==> src/rtl/rst_seq_pkg.sv <==
// Shared state encoding and counter sizing for the power-on reset sequencer.
package rst_seq_pkg;

  typedef enum logic [2:0] {
    PLL_HOLD  = 3'd0,
    WAIT_LOCK = 3'd1,
    RELEASE   = 3'd2,
    RUN       = 3'd3
  } seq_state_t;

  function automatic int unsigned cnt_width(input int unsigned a, input int unsigned b,
                                            input int unsigned c, input int unsigned d);
    int unsigned m;
    m = a;
    if (b > m) m = b;
    if (c > m) m = c;
    if (d > m) m = d;
    return $clog2(m) + 1;
  endfunction

endpackage

==> src/rtl/sync_filter.sv <==
// Two-flop synchroniser followed by a stable-for-N filter; optional instant response to low.
module sync_filter #(
  parameter int unsigned N           = 4,
  parameter bit          INSTANT_LOW = 1'b0,
  parameter bit          RESET_VAL   = 1'b0
) (
  input  logic clk,
  input  logic reset,
  input  logic async_in,
  output logic filtered
);

  localparam int unsigned CW = (N > 1) ? $clog2(N) : 1;

  logic          s1;
  logic          s2;
  logic          q;
  logic [CW-1:0] cnt;

  always_ff @(posedge clk) begin
    if (reset) begin
      s1  <= RESET_VAL;
      s2  <= RESET_VAL;
      q   <= RESET_VAL;
      cnt <= '0;
    end else begin
      s1 <= async_in;
      s2 <= s1;
      if (INSTANT_LOW && !s2) begin
        q   <= 1'b0;
        cnt <= '0;
      end else if (s2 == q) begin
        cnt <= '0;
      end else if (cnt == CW'(N - 1)) begin
        q   <= s2;
        cnt <= '0;
      end else begin
        cnt <= cnt + CW'(1);
      end
    end
  end

  // Gating with s2 makes a loss visible in the same cycle it leaves the synchroniser.
  assign filtered = INSTANT_LOW ? (q & s2) : q;

endmodule

==> src/rtl/por_reset_sequencer.sv <==
// Power-on reset sequencer: PLL hold-up, lock qualification, ordered domain release.
module por_reset_sequencer
  import rst_seq_pkg::*;
#(
  parameter int unsigned NUM_DOMAINS         = 3,
  parameter int unsigned PLL_HOLD_CYCLES     = 128,
  parameter int unsigned LOCK_FILTER_CYCLES  = 64,
  parameter int unsigned LOCK_TIMEOUT_CYCLES = 1 << 20,
  parameter int unsigned STAGE_GAP_CYCLES    = 16,
  parameter int unsigned DEBOUNCE_CYCLES     = 1 << 16
) (
  input  logic                   clk,
  input  logic                   reset,
  input  logic                   btn_reset_n,
  input  logic                   pll_locked,
  output logic                   pll_areset,
  output logic [NUM_DOMAINS-1:0] domain_reset,
  output logic                   seq_done,
  output logic [2:0]             seq_state,
  output logic [7:0]             lock_loss_count,
  output logic [7:0]             retry_count
);

  localparam int unsigned CW = cnt_width(PLL_HOLD_CYCLES, LOCK_TIMEOUT_CYCLES,
                                         STAGE_GAP_CYCLES, LOCK_FILTER_CYCLES);
  localparam int unsigned KW = (NUM_DOMAINS > 1) ? $clog2(NUM_DOMAINS) : 1;

  localparam logic [CW-1:0] HOLD_RLD = CW'(PLL_HOLD_CYCLES - 1);
  localparam logic [CW-1:0] TMO_RLD  = CW'(LOCK_TIMEOUT_CYCLES - 1);
  localparam logic [CW-1:0] GAP_RLD  = CW'(STAGE_GAP_CYCLES - 1);
  localparam logic [KW-1:0] K_LAST   = KW'(NUM_DOMAINS - 1);

  logic btn_level;
  logic btn_pressed;
  logic lock_ok;

  sync_filter #(
    .N           (DEBOUNCE_CYCLES),
    .INSTANT_LOW (1'b0),
    .RESET_VAL   (1'b1)
  ) u_btn_filter (
    .clk      (clk),
    .reset    (reset),
    .async_in (btn_reset_n),
    .filtered (btn_level)
  );

  sync_filter #(
    .N           (LOCK_FILTER_CYCLES),
    .INSTANT_LOW (1'b1),
    .RESET_VAL   (1'b0)
  ) u_lock_filter (
    .clk      (clk),
    .reset    (reset),
    .async_in (pll_locked),
    .filtered (lock_ok)
  );

  assign btn_pressed = ~btn_level;

  seq_state_t             state_q, state_d;
  logic [CW-1:0]          cnt_q, cnt_d;
  logic [KW-1:0]          k_q, k_d;
  logic [NUM_DOMAINS-1:0] dr_q, dr_d;
  logic [7:0]             llc_q, llc_d;
  logic [7:0]             rc_q, rc_d;
  logic                   areset_q;
  logic                   done_q;
  logic                   abort;

  always_comb begin
    state_d = state_q;
    cnt_d   = cnt_q;
    k_d     = k_q;
    dr_d    = dr_q;
    llc_d   = llc_q;
    rc_d    = rc_q;
    abort   = 1'b0;

    case (state_q)
      PLL_HOLD: begin
        dr_d = '1;
        k_d  = '0;
        if (btn_pressed) begin
          cnt_d = HOLD_RLD;
        end else if (cnt_q == '0) begin
          state_d = WAIT_LOCK;
          cnt_d   = TMO_RLD;
        end else begin
          cnt_d = cnt_q - CW'(1);
        end
      end
      WAIT_LOCK: begin
        abort = btn_pressed;
        if (lock_ok) begin
          state_d = RELEASE;
          cnt_d   = GAP_RLD;
          k_d     = '0;
        end else if (cnt_q == '0) begin
          state_d = PLL_HOLD;
          cnt_d   = HOLD_RLD;
          if (rc_q != 8'hFF) rc_d = rc_q + 8'd1;
        end else begin
          cnt_d = cnt_q - CW'(1);
        end
      end
      RELEASE: begin
        abort = btn_pressed || !lock_ok;
        if (cnt_q == '0) begin
          dr_d[k_q] = 1'b0;
          if (k_q == K_LAST) begin
            state_d = RUN;
            cnt_d   = '0;
          end else begin
            k_d   = k_q + KW'(1);
            cnt_d = GAP_RLD;
          end
        end else begin
          cnt_d = cnt_q - CW'(1);
        end
      end
      RUN: begin
        abort = btn_pressed || !lock_ok;
        if (!lock_ok && llc_q != 8'hFF) llc_d = llc_q + 8'd1;
      end
      default: abort = 1'b1;
    endcase

    // Abort overrides any stage/timeout update; lock-loss counting above is kept.
    if (abort) begin
      state_d = PLL_HOLD;
      cnt_d   = HOLD_RLD;
      k_d     = '0;
      dr_d    = '1;
      rc_d    = rc_q;
    end
  end

  // Reset is the entry into PLL_HOLD, so the shared counter takes the hold reload.
  always_ff @(posedge clk) begin
    if (reset) begin
      state_q  <= PLL_HOLD;
      cnt_q    <= HOLD_RLD;
      k_q      <= '0;
      dr_q     <= '1;
      llc_q    <= '0;
      rc_q     <= '0;
      areset_q <= 1'b1;
      done_q   <= 1'b0;
    end else begin
      state_q  <= state_d;
      cnt_q    <= cnt_d;
      k_q      <= k_d;
      dr_q     <= dr_d;
      llc_q    <= llc_d;
      rc_q     <= rc_d;
      areset_q <= (state_d == PLL_HOLD);
      done_q   <= (state_d == RUN);
    end
  end

  assign pll_areset      = areset_q;
  assign domain_reset    = dr_q;
  assign seq_done        = done_q;
  assign seq_state       = state_q;
  assign lock_loss_count = llc_q;
  assign retry_count     = rc_q;

endmodule

==> config.mk <==
export PLATFORM = asap7
export DESIGN_NAME = por_reset_sequencer
export DESIGN_NICKNAME = d
export VERILOG_FILES = /design/src/rtl/rst_seq_pkg.sv /design/src/rtl/sync_filter.sv /design/src/rtl/por_reset_sequencer.sv
export SDC_FILE = /design/constraint.sdc
export NUM_CORES = 1
export LEC_CHECK = 0
export ABC_AREA = 1
export BUFFER_PORTS_ARGS = -buffer_cell BUFx2_ASAP7_75t_R
export CORE_ASPECT_RATIO = 0.6
export CORE_MARGIN = 2.5
export CORE_UTILIZATION = 40
export CORNER = TC
export DETAILED_ROUTE_END_ITERATION = 6
export PLACE_DENSITY = 0.65
export REMOVE_ABC_BUFFERS = 1
export SYNTH_ARGS = -nofsm -noshare
export SYNTH_HDL_FRONTEND = slang
export SYNTH_SLANG_ARGS = --single-unit
==> constraint.sdc <==
# times in ps, capacitances in fF
create_clock -name clk -period 828 [get_ports clk]
set_input_delay 124.2 -clock clk [delete_from_list [all_inputs] [get_ports clk]]
set_output_delay 124.2 -clock clk [all_outputs]
set_load 1 [all_outputs]
==> out/results.md, run 1 <==
| Quantity | This run |
| --- | --- |
| Status | finished, final reports clean |
| Cell depth of the worst min-delay path | 1 |
| Crit Path Max Fanout | 10 |
| Worst slew margin relative to its limit | 51.3% |
| Shortest clock period the worst path allows after layout | 359 ps |
| Post-cts sizing count | 0 |
| Via count | 3384 |
| Slowest library cell on the worst path | DFFHQNx1_ASAP7_75t_R |
| Post-layout nets | 469 |
| Die height | 14.3 µm |
| Highest-utilization routing layer at the global route stage | M2 |
| Root buf cell | BUFx4_ASAP7_75t_R |
| Dpl hpwl | 699 µm |
| Setup repair after global routing missed its margin | false |
| Tcrit/Tclk final | 43.4% |
| Netlist area before placement | 57.0 µm² |
| Synth area leader | DFFHQNx1_ASAP7_75t_R |
| Delay-heaviest family, CP | simple AND/OR/NAND/NOR gates |
| Synth top area cells | DFFHQNx1_ASAP7_75t_R 38%, NAND2x1_ASAP7_75t_R 7.4%, NOR2x1_ASAP7_75t_R 7.2% |
| Top-level I/O count | 28 |
| Worst Setup SP | seq_state[0] |
| Commonest cells after routing, fill and taps aside | 74 x DFFHQNx1_ASAP7_75t_R, 58 x INVx1_ASAP7_75t_R, 48 x NAND2x1_ASAP7_75t_R, 47 x NOR2x1_ASAP7_75t_R, 35 x AOI21x1_ASAP7_75t_R |
| Post-CTS Setup Inserts | 0 |
| Total number of clock tree sinks | 74 |
| Category of the worst setup path capture point | flop |
| R2r startpoint | seq_state[0] |
| Final-report setup violation count | 0 |
| Average wire length per cell after detail routing | 1.65 µm |
| Sequential area share after synthesis | 37.8% |
| Post-route setup TNS | 0 ps |
| Synth-to-layout area growth | 7.77% |
| Global-route congestion overflow total | 0 |
| Initial core utilization | 41.7% |
| Number of max-slew violations in the final report | 0 |
| Hold bufs inserted after CTS | 0 |
| Vias in the first global route | 3186 |
| Critical path class | reg -> reg |
| Inserted Clock Buffers | 9 |
| H-tree depth | 3 |
| Depth of the worst register-to-register path | 8 |
| Number of detailed-route iterations in the first pass | 2 |
| Count of different cell masters after synthesis | 34 |
| Transition time of the tightest slew-check pin | 156 ps |
| CP arrival | 409 ps |
| Fmax | 2790 MHz |
| Later-pin clock latency in the skew report | 64 ps |
| Post-route antenna net violation count | 0 |
| Worst-case clock skew | 4.30 ps |
| Number of diodes | 0 |
| Hold Path Origin | u_btn_filter.s1 |
| Proportion of layout cells with a drive suffix above 1 | 27.4% |
| Worst-path clk slew | 22 ps |
| Number of endpoints with negative hold slack in the final report | 0 |
| Post-Place Cells | 520 |
| Ratio of routed vias to standard cells | 6.31 |
| Cell count after synthesis | 436 |
| Pin count of the biggest net entering global routing | 18 |
| Most common cell after layout, fill and taps aside | DFFHQNx1_ASAP7_75t_R |
| Crit path buffers/inverters | 2 |
| CP max stage delay | 107 ps |
| Number of warnings issued by yosys | 1 |
| Filler-free cell count of the finished design | 536 |
| Remaining routing DRC violations | 0 |
| Number of DRC violations after detailed-routing iteration 0 | 69 |
| Max Cap Viol | 0 |
| Path type of the worst min-delay path | reg -> reg |
| Sum of routed wire length over all layers | 882 µm |
| Peak VDD IR | 825 µV |
| CP Launch Type | flop |
| Global-route M3 utilization | 6.22% |
| TritonCTS clock tree | done |
| Worst path cell trace | INVx13 > NAND2x2 > INVx2 > NOR2x1 > AND3x1 > NAND3x1 > AND2x2 > NOR2x2 |
| Critical path depth in cells | 8 |
| Total GRT Usage | 3.83% |
| Area share of the largest cell type after synthesis | 37.8% |
| First-pass GRT wire length | 1480 µm |
| Die W | 20.4 µm |
| Core region area | 137 µm² |
| Buffers from clock root to sink, at most | 2 |
| Syn Area/Cell | 0.131 µm² |
| Cell Rows | 33 |
| Number of I/O port buffers | 26 |
| Power per standard cell area | 2930 nW/µm² |
| Grt M2 use | 9.59% |
| Required time of the critical path | 878 ps |
| Global placer's final weighted congestion | 0.536 |
| Total Die Area | 291 µm² |
| #FFs+latches synth | 74 |
| Static leakage power | 0.0575 µW |
| Fraction of M4 tracks used by global routing | 2.00% |
-- cells in the mapped netlist --
| cell type | count |
|---|---|
| AND2x2_ASAP7_75t_R | 22 |
| AND2x4_ASAP7_75t_R | 1 |
| AND3x1_ASAP7_75t_R | 13 |
| AND4x1_ASAP7_75t_R | 5 |
| AND4x2_ASAP7_75t_R | 1 |
| AO21x1_ASAP7_75t_R | 20 |
| AOI211x1_ASAP7_75t_R | 2 |
| AOI21x1_ASAP7_75t_R | 35 |
| AOI22x1_ASAP7_75t_R | 1 |
| BUFx12f_ASAP7_75t_R | 1 |
| BUFx2_ASAP7_75t_R | 4 |
| BUFx6f_ASAP7_75t_R | 3 |
| DFFHQNx1_ASAP7_75t_R | 74 |
| INVx1_ASAP7_75t_R | 58 |
| INVx11_ASAP7_75t_R | 1 |
| INVx13_ASAP7_75t_R | 1 |
| INVx2_ASAP7_75t_R | 3 |
| INVx5_ASAP7_75t_R | 1 |
| NAND2x1_ASAP7_75t_R | 48 |
| NAND2x2_ASAP7_75t_R | 4 |
| NAND3x1_ASAP7_75t_R | 7 |
| NAND3x2_ASAP7_75t_R | 2 |
| NOR2x1_ASAP7_75t_R | 47 |
| NOR2x2_ASAP7_75t_R | 6 |
| NOR3x1_ASAP7_75t_R | 5 |
| NOR3x2_ASAP7_75t_R | 2 |
| OA21x2_ASAP7_75t_R | 17 |
| OAI21x1_ASAP7_75t_R | 15 |
| OR2x2_ASAP7_75t_R | 4 |
| OR3x1_ASAP7_75t_R | 10 |
| OR3x2_ASAP7_75t_R | 1 |
| TIELOx1_ASAP7_75t_R | 1 |
| XNOR2x2_ASAP7_75t_R | 5 |
| XOR2x2_ASAP7_75t_R | 16 |
-- path summary, 6_finish.rpt --
| path | end | slack, ps |
|---|---|---|
| max | cnt_q[15] | 469 |
| min | u_btn_filter.s2 | 47 |
| max reg2reg | cnt_q[15] | 469 |
| min reg2reg | u_btn_filter.s2 | 47 |
-- worst register-to-register path: cells and delay by family (launching register included) --
kind / cells / stage delay [ps]
and+or+nand+nor: 6 / 192
DFF: 1 / 107
buffers and inverters: 2 / 47
-- area by class of cell --
cell class	instances	area [µm²]
Multi-Input combinational cell	289	31.2
Inverter	64	3.22
Tap cell	66	1.92
Timing Repair Buffer	26	1.90
Clock buffer	15	1.53
Sequential cell	74	21.6
Tie cell	1	0.0437
Fill cell	670	75.2
Clock inverter	1	0.0729
-- logic make-up after synthesis --
logic type	synth area share [%]
AND/OR/NAND/NOR	31.6
AO/OA/AOI/OAI	17.2
flip-flops	37.8
XOR/XNOR	5.90
buffers and inverters	7.39
other	0.0767
-- stage by stage --
| stage | hold slack (ps) | util, % | total power, µW | cell area [µm²] | setup WS, ps |
|---|---|---|---|---|---|
| 2_1_floorplan | 45.7 | - | 117 | 56.0 | 496 |
| 3_3_place_gp | 47.2 | 43.8 | 118 | 59.9 | 415 |
| 3_5_place_dp | 46.2 | 43.8 | 118 | 59.9 | 406 |
| 4_1_cts | 47.7 | 45.0 | 181 | 61.5 | 470 |
| 5_1_grt | 49.3 | 45.0 | 185 | 61.5 | 456 |
| 6_report | 47.2 | 45.0 | 180 | 61.5 | 469 |
-- power by group --
group / leakage, µW / internal (µW) / switching, µW
clock network: 0.00183 / 31.1 / 35.3
registers: 0.0161 / 106 / 0.725
logic: 0.0395 / 2.74 / 4.09
-- state kept, by name, summed over array words and instances, names as in the netlist, 2 cells and up --
signal,flops
k_q,2
domain_reset,3
u_lock_filter.cnt,6
retry_count,8
seq_state,2
lock_loss_count,8
cnt_q,21
u_btn_filter.cnt,16
-- layer usage --
layer	wire [µm]	vias up
M7	0	-
M6	0	0
M5	16	0
M4	80	24
M3	357	113
M2	428	1811
M1	-	1436
(Power assumes the default switching activity.)
==> run 2: changes to the inputs <==
--- a/config.mk
+++ b/config.mk
@@ -12,7 +12,7 @@
 export CORE_UTILIZATION = 40
 export CORNER = TC
 export DETAILED_ROUTE_END_ITERATION = 6
-export PLACE_DENSITY = 0.65
+export PLACE_DENSITY = 0.67
 export REMOVE_ABC_BUFFERS = 1
 export SYNTH_ARGS = -nofsm -noshare
 export SYNTH_HDL_FRONTEND = slang
==> constraint.sdc (replaced) <==
# times in ps, capacitances in fF
create_clock -name clk -period 311 [get_ports clk]
set_input_delay 46.65 -clock clk [delete_from_list [all_inputs] [get_ports clk]]
set_output_delay 46.65 -clock clk [all_outputs]
set_load 1 [all_outputs]
==> run 2 against run 1 <==
Hold slack got worse by 31 ps. Count of clock-buffer cells in the layout decreased by 4. Maximum frequency increased by 20%. Critical path depth up 1. Sequential share of layout area decreased by 1.0 points. Final cell count grew 3.0%. Non-clock buffer count up 16. First-iteration DRC count down 22%. Power increased to 2.7 times the previous value.
==> out/results.md, run 2 (synthesis results as in run 1) <==
| Quantity | This run |
| --- | --- |
| Total GRT Usage | 3.96% |
| Total Die Area | 291 µm² |
| TritonCTS clock tree | done |
| Static leakage power | 0.0609 µW |
| Top-level I/O count | 28 |
| Flip-flop count of the largest register after layout | 21 |
| Number of detailed-route iterations in the first pass | 3 |
| Most common cell after layout, fill and taps aside | DFFHQNx1_ASAP7_75t_R |
| Inserted Clock Buffers | 9 |
| Synth-to-layout area growth | 10.9% |
| Slowest library cell on the worst path | DFFHQNx1_ASAP7_75t_R |
| H-tree depth | 3 |
| Initial core utilization | 41.7% |
| Dpl hpwl | 734 µm |
| Fmax | 3350 MHz |
| Power per standard cell area | 7740 nW/µm² |
| Critical path class | reg -> reg |
| Pin count of the biggest net entering global routing | 15 |
| Worst-case clock skew | 4.36 ps |
| Post-route antenna net violation count | 0 |
| Ratio of routed vias to standard cells | 6.21 |
| Crit Path Max Fanout | 9 |
| Commonest cells after routing, fill and taps aside | 74 x DFFHQNx1_ASAP7_75t_R, 58 x INVx1_ASAP7_75t_R, 47 x NOR2x1_ASAP7_75t_R, 47 x NAND2x1_ASAP7_75t_R, 35 x AOI21x1_ASAP7_75t_R |
| Core region area | 137 µm² |
| Total number of clock tree sinks | 74 |
| Sequential cell area in the final layout | 21.6 µm² |
| Post-layout nets | 485 |
| Worst slew margin relative to its limit | 74.1% |
| Peak VDD IR | 2640 µV |
| Number of I/O port buffers | 26 |
| Vias in the first global route | 3228 |
| CP arrival | 350 ps |
| Final-report setup violation count | 0 |
| First-pass GRT wire length | 1520 µm |
| Worst path cell trace | BUFx6f > INVx13 > NAND2x2 > INVx2 > NOR2x1 > AND3x1 > BUFx3 > XOR2x2 > NOR2x2 |
| Post-Place Worst Slack | 2.88 ps |
| Number of DRC violations after detailed-routing iteration 0 | 54 |
| Remaining routing DRC violations | 0 |
| Setup repair after global routing missed its margin | false |
| Post-route worst setup slack | 12.6 ps |
| Utilization of the core after routing | 46.3% |
| Tcrit/Tclk final | 95.9% |
| Average wire length per cell after detail routing | 1.66 µm |
| Root buf cell | BUFx4_ASAP7_75t_R |
| Proportion of layout cells with a drive suffix above 1 | 30.2% |
| Global-route congestion overflow total | 0 |
| Global placer's final weighted congestion | 0.558 |
| Number of max-slew violations in the final report | 0 |
| Status | finished, final reports clean |
| CP max stage delay | 57 ps |
| Via count | 3430 |
| Later-pin clock latency in the skew report | 64 ps |
| Filler cells | 666 |
| Area used by multi-input combinational logic | 31.4 µm² |
| Worst-path clk slew | 25 ps |
| Number of diodes | 0 |
| Leading registers by flop count | cnt_q x21, u_btn_filter.cnt x16 |
| Sum of routed wire length over all layers | 918 µm |
| Buffers from clock root to sink, at most | 2 |
| Category of the worst setup path capture point | flop |
| Path type of the worst min-delay path | in -> reg |
| Max Cap Viol | 0 |
| Transition time of the tightest slew-check pin | 82.8 ps |
| Die W | 20.4 µm |
| Die height | 14.3 µm |
| Register with the most flip-flops | cnt_q |
| Cell Rows | 33 |
| CP Launch Type | flop |
| Required time of the critical path | 362 ps |
| Number of endpoints with negative hold slack in the final report | 0 |
| Shortest clock period the worst path allows after layout | 298 ps |
==> run 2: cell count changes in the layout (fill, tap and decap cells not counted), sizes merged <==
| cell | change |
|---|---|
| BUF | +12 |
| INV | +4 |
==> run 2: final cells by class <==
type	instances	area share (%)
clock buffers	11	1.96
clock inverters	5	0.691
inverters	64	5.09
multi-input cells	289	49.6
flip-flops and latches	74	34.1
well taps	66	3.04
tie cells	1	0.0691
repair buffers	42	5.44
==> run 2: report_power, final <==
part	switching (µW)	leakage, µW	internal (µW)
Sequential	1.87	0.0161	282
Combinational	11.7	0.0428	8.86
Clock	106	0.00203	79.5
==> run 2: through the flow <==
stage | total power (µW) | area [µm²] | setup TNS [ps] | cells | hold slack, ps
floorplan | 311 | 56.0 | -17.6 | 428 | 41.4
global placement | 314 | 61.0 | 0 | 532 | 46.7
detailed placement | 315 | 61.0 | 0 | 532 | 47.0
CTS | 493 | 62.8 | 0 | 549 | 0.452
global route | 503 | 63.3 | 0 | 552 | 12.7
finish | 490 | 63.3 | 0 | 552 | 16.5
==> run 2: final timing paths <==
path	from	end	slack [ps]	cells after the start
worst min register to register	u_lock_filter.s1	u_lock_filter.s2	47	1
worst max-delay path	seq_state[0]	cnt_q[10]	13	9
worst max register to register	seq_state[0]	cnt_q[10]	13	9
worst min-delay path	pll_locked	u_lock_filter.s1	16	3
==> run 2: critical path, delay by kind of cell (launching register included) <==
kind / cells / cell delay (ps)
AND/OR/NAND/NOR: 4 / 94
flip-flops: 1 / 57
XOR/XNOR: 1 / 33
buffers and inverters: 4 / 94
==> run 2: per-layer routing <==
layer	global-route usage, %	vias to the layer above	wire length, µm
M5	1.03	0	18
M1	-	1467	-
M7	0	-	0
M4	2.02	24	75
M3	6.37	105	383
M6	0	0	0
M2	10.1	1834	441
==> run 2: timing repair <==
item,4_1_cts,5_1_grt
hold buffers,1,1
gates resized for setup,0,2
endpoints found under the setup margin,0,14
setup buffers,0,2
endpoints found under the hold margin,1,1
==> run 3: changes to the inputs <==
==> constraint.sdc (replaced) <==
# times in ps, capacitances in fF
create_clock -name clk -period 311 [get_ports clk]
set_input_delay 62.2 -clock clk [delete_from_list [all_inputs] [get_ports clk]]
set_output_delay 62.2 -clock clk [all_outputs]
set_load 1 [all_outputs]
==> run 3 against run 2 <==
First-iteration DRC count rose by 9.3%. Wire length is 0.44% lower. Via count hardly changed. Final cell count is 0.36% lower. Count of clock-buffer cells in the layout unchanged. Sequential cell count stayed put. Maximum frequency is 0.35% higher. Combinational power decreased by 2%. Critical path depth stayed put. Setup slack improved by 1.0 ps. Core utilization is 0.11 points lower. Critical endpoint unchanged. Highest routed layer unchanged.
==> out/results.md, run 3 (synthesis results as in run 1) <==
| Quantity | This run |
| --- | --- |
| Vias in the first global route | 3223 |
| Pin count of the biggest net entering global routing | 15 |
| Number of endpoints with negative hold slack in the final report | 0 |
| Delay-heaviest family, CP | simple AND/OR/NAND/NOR gates |
| Die height | 14.3 µm |
| Post-layout nets | 483 |
| Buffers from clock root to sink, at most | 2 |
| Transition time of the tightest slew-check pin | 82.8 ps |
| Shortest clock period the worst path allows after layout | 297 ps |
| Number of I/O port buffers | 26 |
| Die W | 20.4 µm |
| Cell Rows | 33 |
| Fmax | 3360 MHz |
| Flip-flop count of the largest register after layout | 21 |
| Via count | 3428 |
| CP Launch Type | flop |
| Max Cap Viol | 0 |
| Worst-case clock skew | 4.36 ps |
| Ratio of routed vias to standard cells | 6.23 |
| Filler-free cell count of the finished design | 550 |
| Post-route antenna net violation count | 0 |
| TritonCTS clock tree | done |
| Worst-case register-to-register setup slack | 14 ps |
| Most common cell after layout, fill and taps aside | DFFHQNx1_ASAP7_75t_R |
| Average wire length per cell after detail routing | 1.66 µm |
| Depth of the worst register-to-register path | 9 |
| Total Die Area | 291 µm² |
| Number of DRC violations after detailed-routing iteration 0 | 59 |
| Area used by multi-input combinational logic | 31.4 µm² |
| Cell depth of the worst min-delay path | 2 |
| Dpl hpwl | 734 µm |
| Number of max-slew violations in the final report | 0 |
| Crit path buffers/inverters | 4 |
| Global placer's final weighted congestion | 0.558 |
| Post-Place Cells | 532 |
| Required time of the critical path | 362 ps |
| Total GRT Usage | 3.96% |
| Path type of the worst min-delay path | in -> reg |
| Total number of clock tree sinks | 74 |
| H-tree depth | 3 |
| First-pass GRT wire length | 1520 µm |
| Power per standard cell area | 7750 nW/µm² |
| Inserted Clock Buffers | 9 |
| Leading registers by flop count | cnt_q x21, u_btn_filter.cnt x16 |
| Number of detailed-route iterations in the first pass | 3 |
| Commonest cells after routing, fill and taps aside | 74 x DFFHQNx1_ASAP7_75t_R, 58 x INVx1_ASAP7_75t_R, 47 x NOR2x1_ASAP7_75t_R, 47 x NAND2x1_ASAP7_75t_R, 35 x AOI21x1_ASAP7_75t_R |
| Worst-path clk slew | 25 ps |
| Worst slew margin relative to its limit | 74.1% |
| Crit Path Max Fanout | 9 |
| Worst path cell trace | BUFx6f > INVx13 > NAND2x2 > INVx2 > NOR2x1 > AND3x1 > BUFx3 > XOR2x2 > NOR2x2 |
| Register with the most flip-flops | cnt_q |
| Peak VDD IR | 2630 µV |
| Critical path depth in cells | 9 |
| Later-pin clock latency in the skew report | 64 ps |
| Setup repair after global routing missed its margin | false |
| Hold bufs inserted after CTS | 0 |
| Root buf cell | BUFx4_ASAP7_75t_R |
| Critical path class | reg -> reg |
| Category of the worst setup path capture point | flop |
| Post-route setup TNS | 0 ps |
| Slowest library cell on the worst path | DFFHQNx1_ASAP7_75t_R |
| CP max stage delay | 57 ps |
| Global-route congestion overflow total | 0 |
| Proportion of layout cells with a drive suffix above 1 | 30.0% |
| Sum of routed wire length over all layers | 914 µm |
| Number of diodes | 0 |
| Initial core utilization | 41.7% |
| Top-level I/O count | 28 |
| Sequential cell area in the final layout | 21.6 µm² |
| Remaining routing DRC violations | 0 |
| Core region area | 137 µm² |
| Final-report setup violation count | 0 |
| Filler cells | 666 |
| Static leakage power | 0.0608 µW |
| CP arrival | 349 ps |
| Synth-to-layout area growth | 10.7% |
| Tcrit/Tclk final | 95.6% |
| Utilization of the core after routing | 46.2% |
| Status | finished, final reports clean |
## run 3: worst reg2reg max path: cells and delay by family, from the launching register on
kind | cells | stage delay, ps
buf+inv | 4 | 99
simple gates | 4 | 95
flops | 1 | 57
xor+xnor | 1 | 34
## run 3: power by group
| part | internal (µW) | switching (µW) |
|---|---|---|
| Sequential | 282 | 1.87 |
| Combinational | 8.54 | 11.6 |
| Clock | 79.5 | 106 |
## run 3: path summary, 6_finish.rpt
path	from	end
max reg2reg	seq_state[0]	cnt_q[10]
min	pll_locked	u_lock_filter.s1
min reg2reg	u_lock_filter.s1	u_lock_filter.s2
max	seq_state[0]	cnt_q[10]
## run 3: repair_timing
action / CTS / global route
setup buffers: 0 / 2
setup endpoints to repair: 0 / 14
resized for setup: 0 / 2
## run 3: stage by stage
step / area (µm²) / total power, µW / setup slack (ps) / hold WS [ps]
global placement: 61.0 / 314 / 9.47 / 46.7
global route: 63.1 / 503 / 0.349 / 10.7
floorplan: 56.0 / 311 / -16.9 / 45.7
CTS: 62.7 / 493 / 3.71 / 13.0
detailed placement: 61.0 / 315 / 2.88 / 47.0
finish: 63.1 / 489 / 13.7 / 15.2
## run 3: cell type report
type	count	area share, %
multi-input cells	289	49.7
flip-flops and latches	74	34.2
repair buffers	40	5.22
inverters	64	5.10
well taps	66	3.05
clock buffers	11	1.96
clock inverters	5	0.693
tie cells	1	0.0693
## run 3: layer usage
metal  wire [µm]  vias to the layer above  part of all wire, %  global-route usage, %
M1             -                     1463                    -                      -
M2           434                     1832                   47                   10.1
M3           380                      109                   42                   6.35
M4            80                       24                  8.8                   2.04
M5            18                        0                  2.0                   1.03
M6             0                        0                    0                      0
M7             0                        -                    0                      0
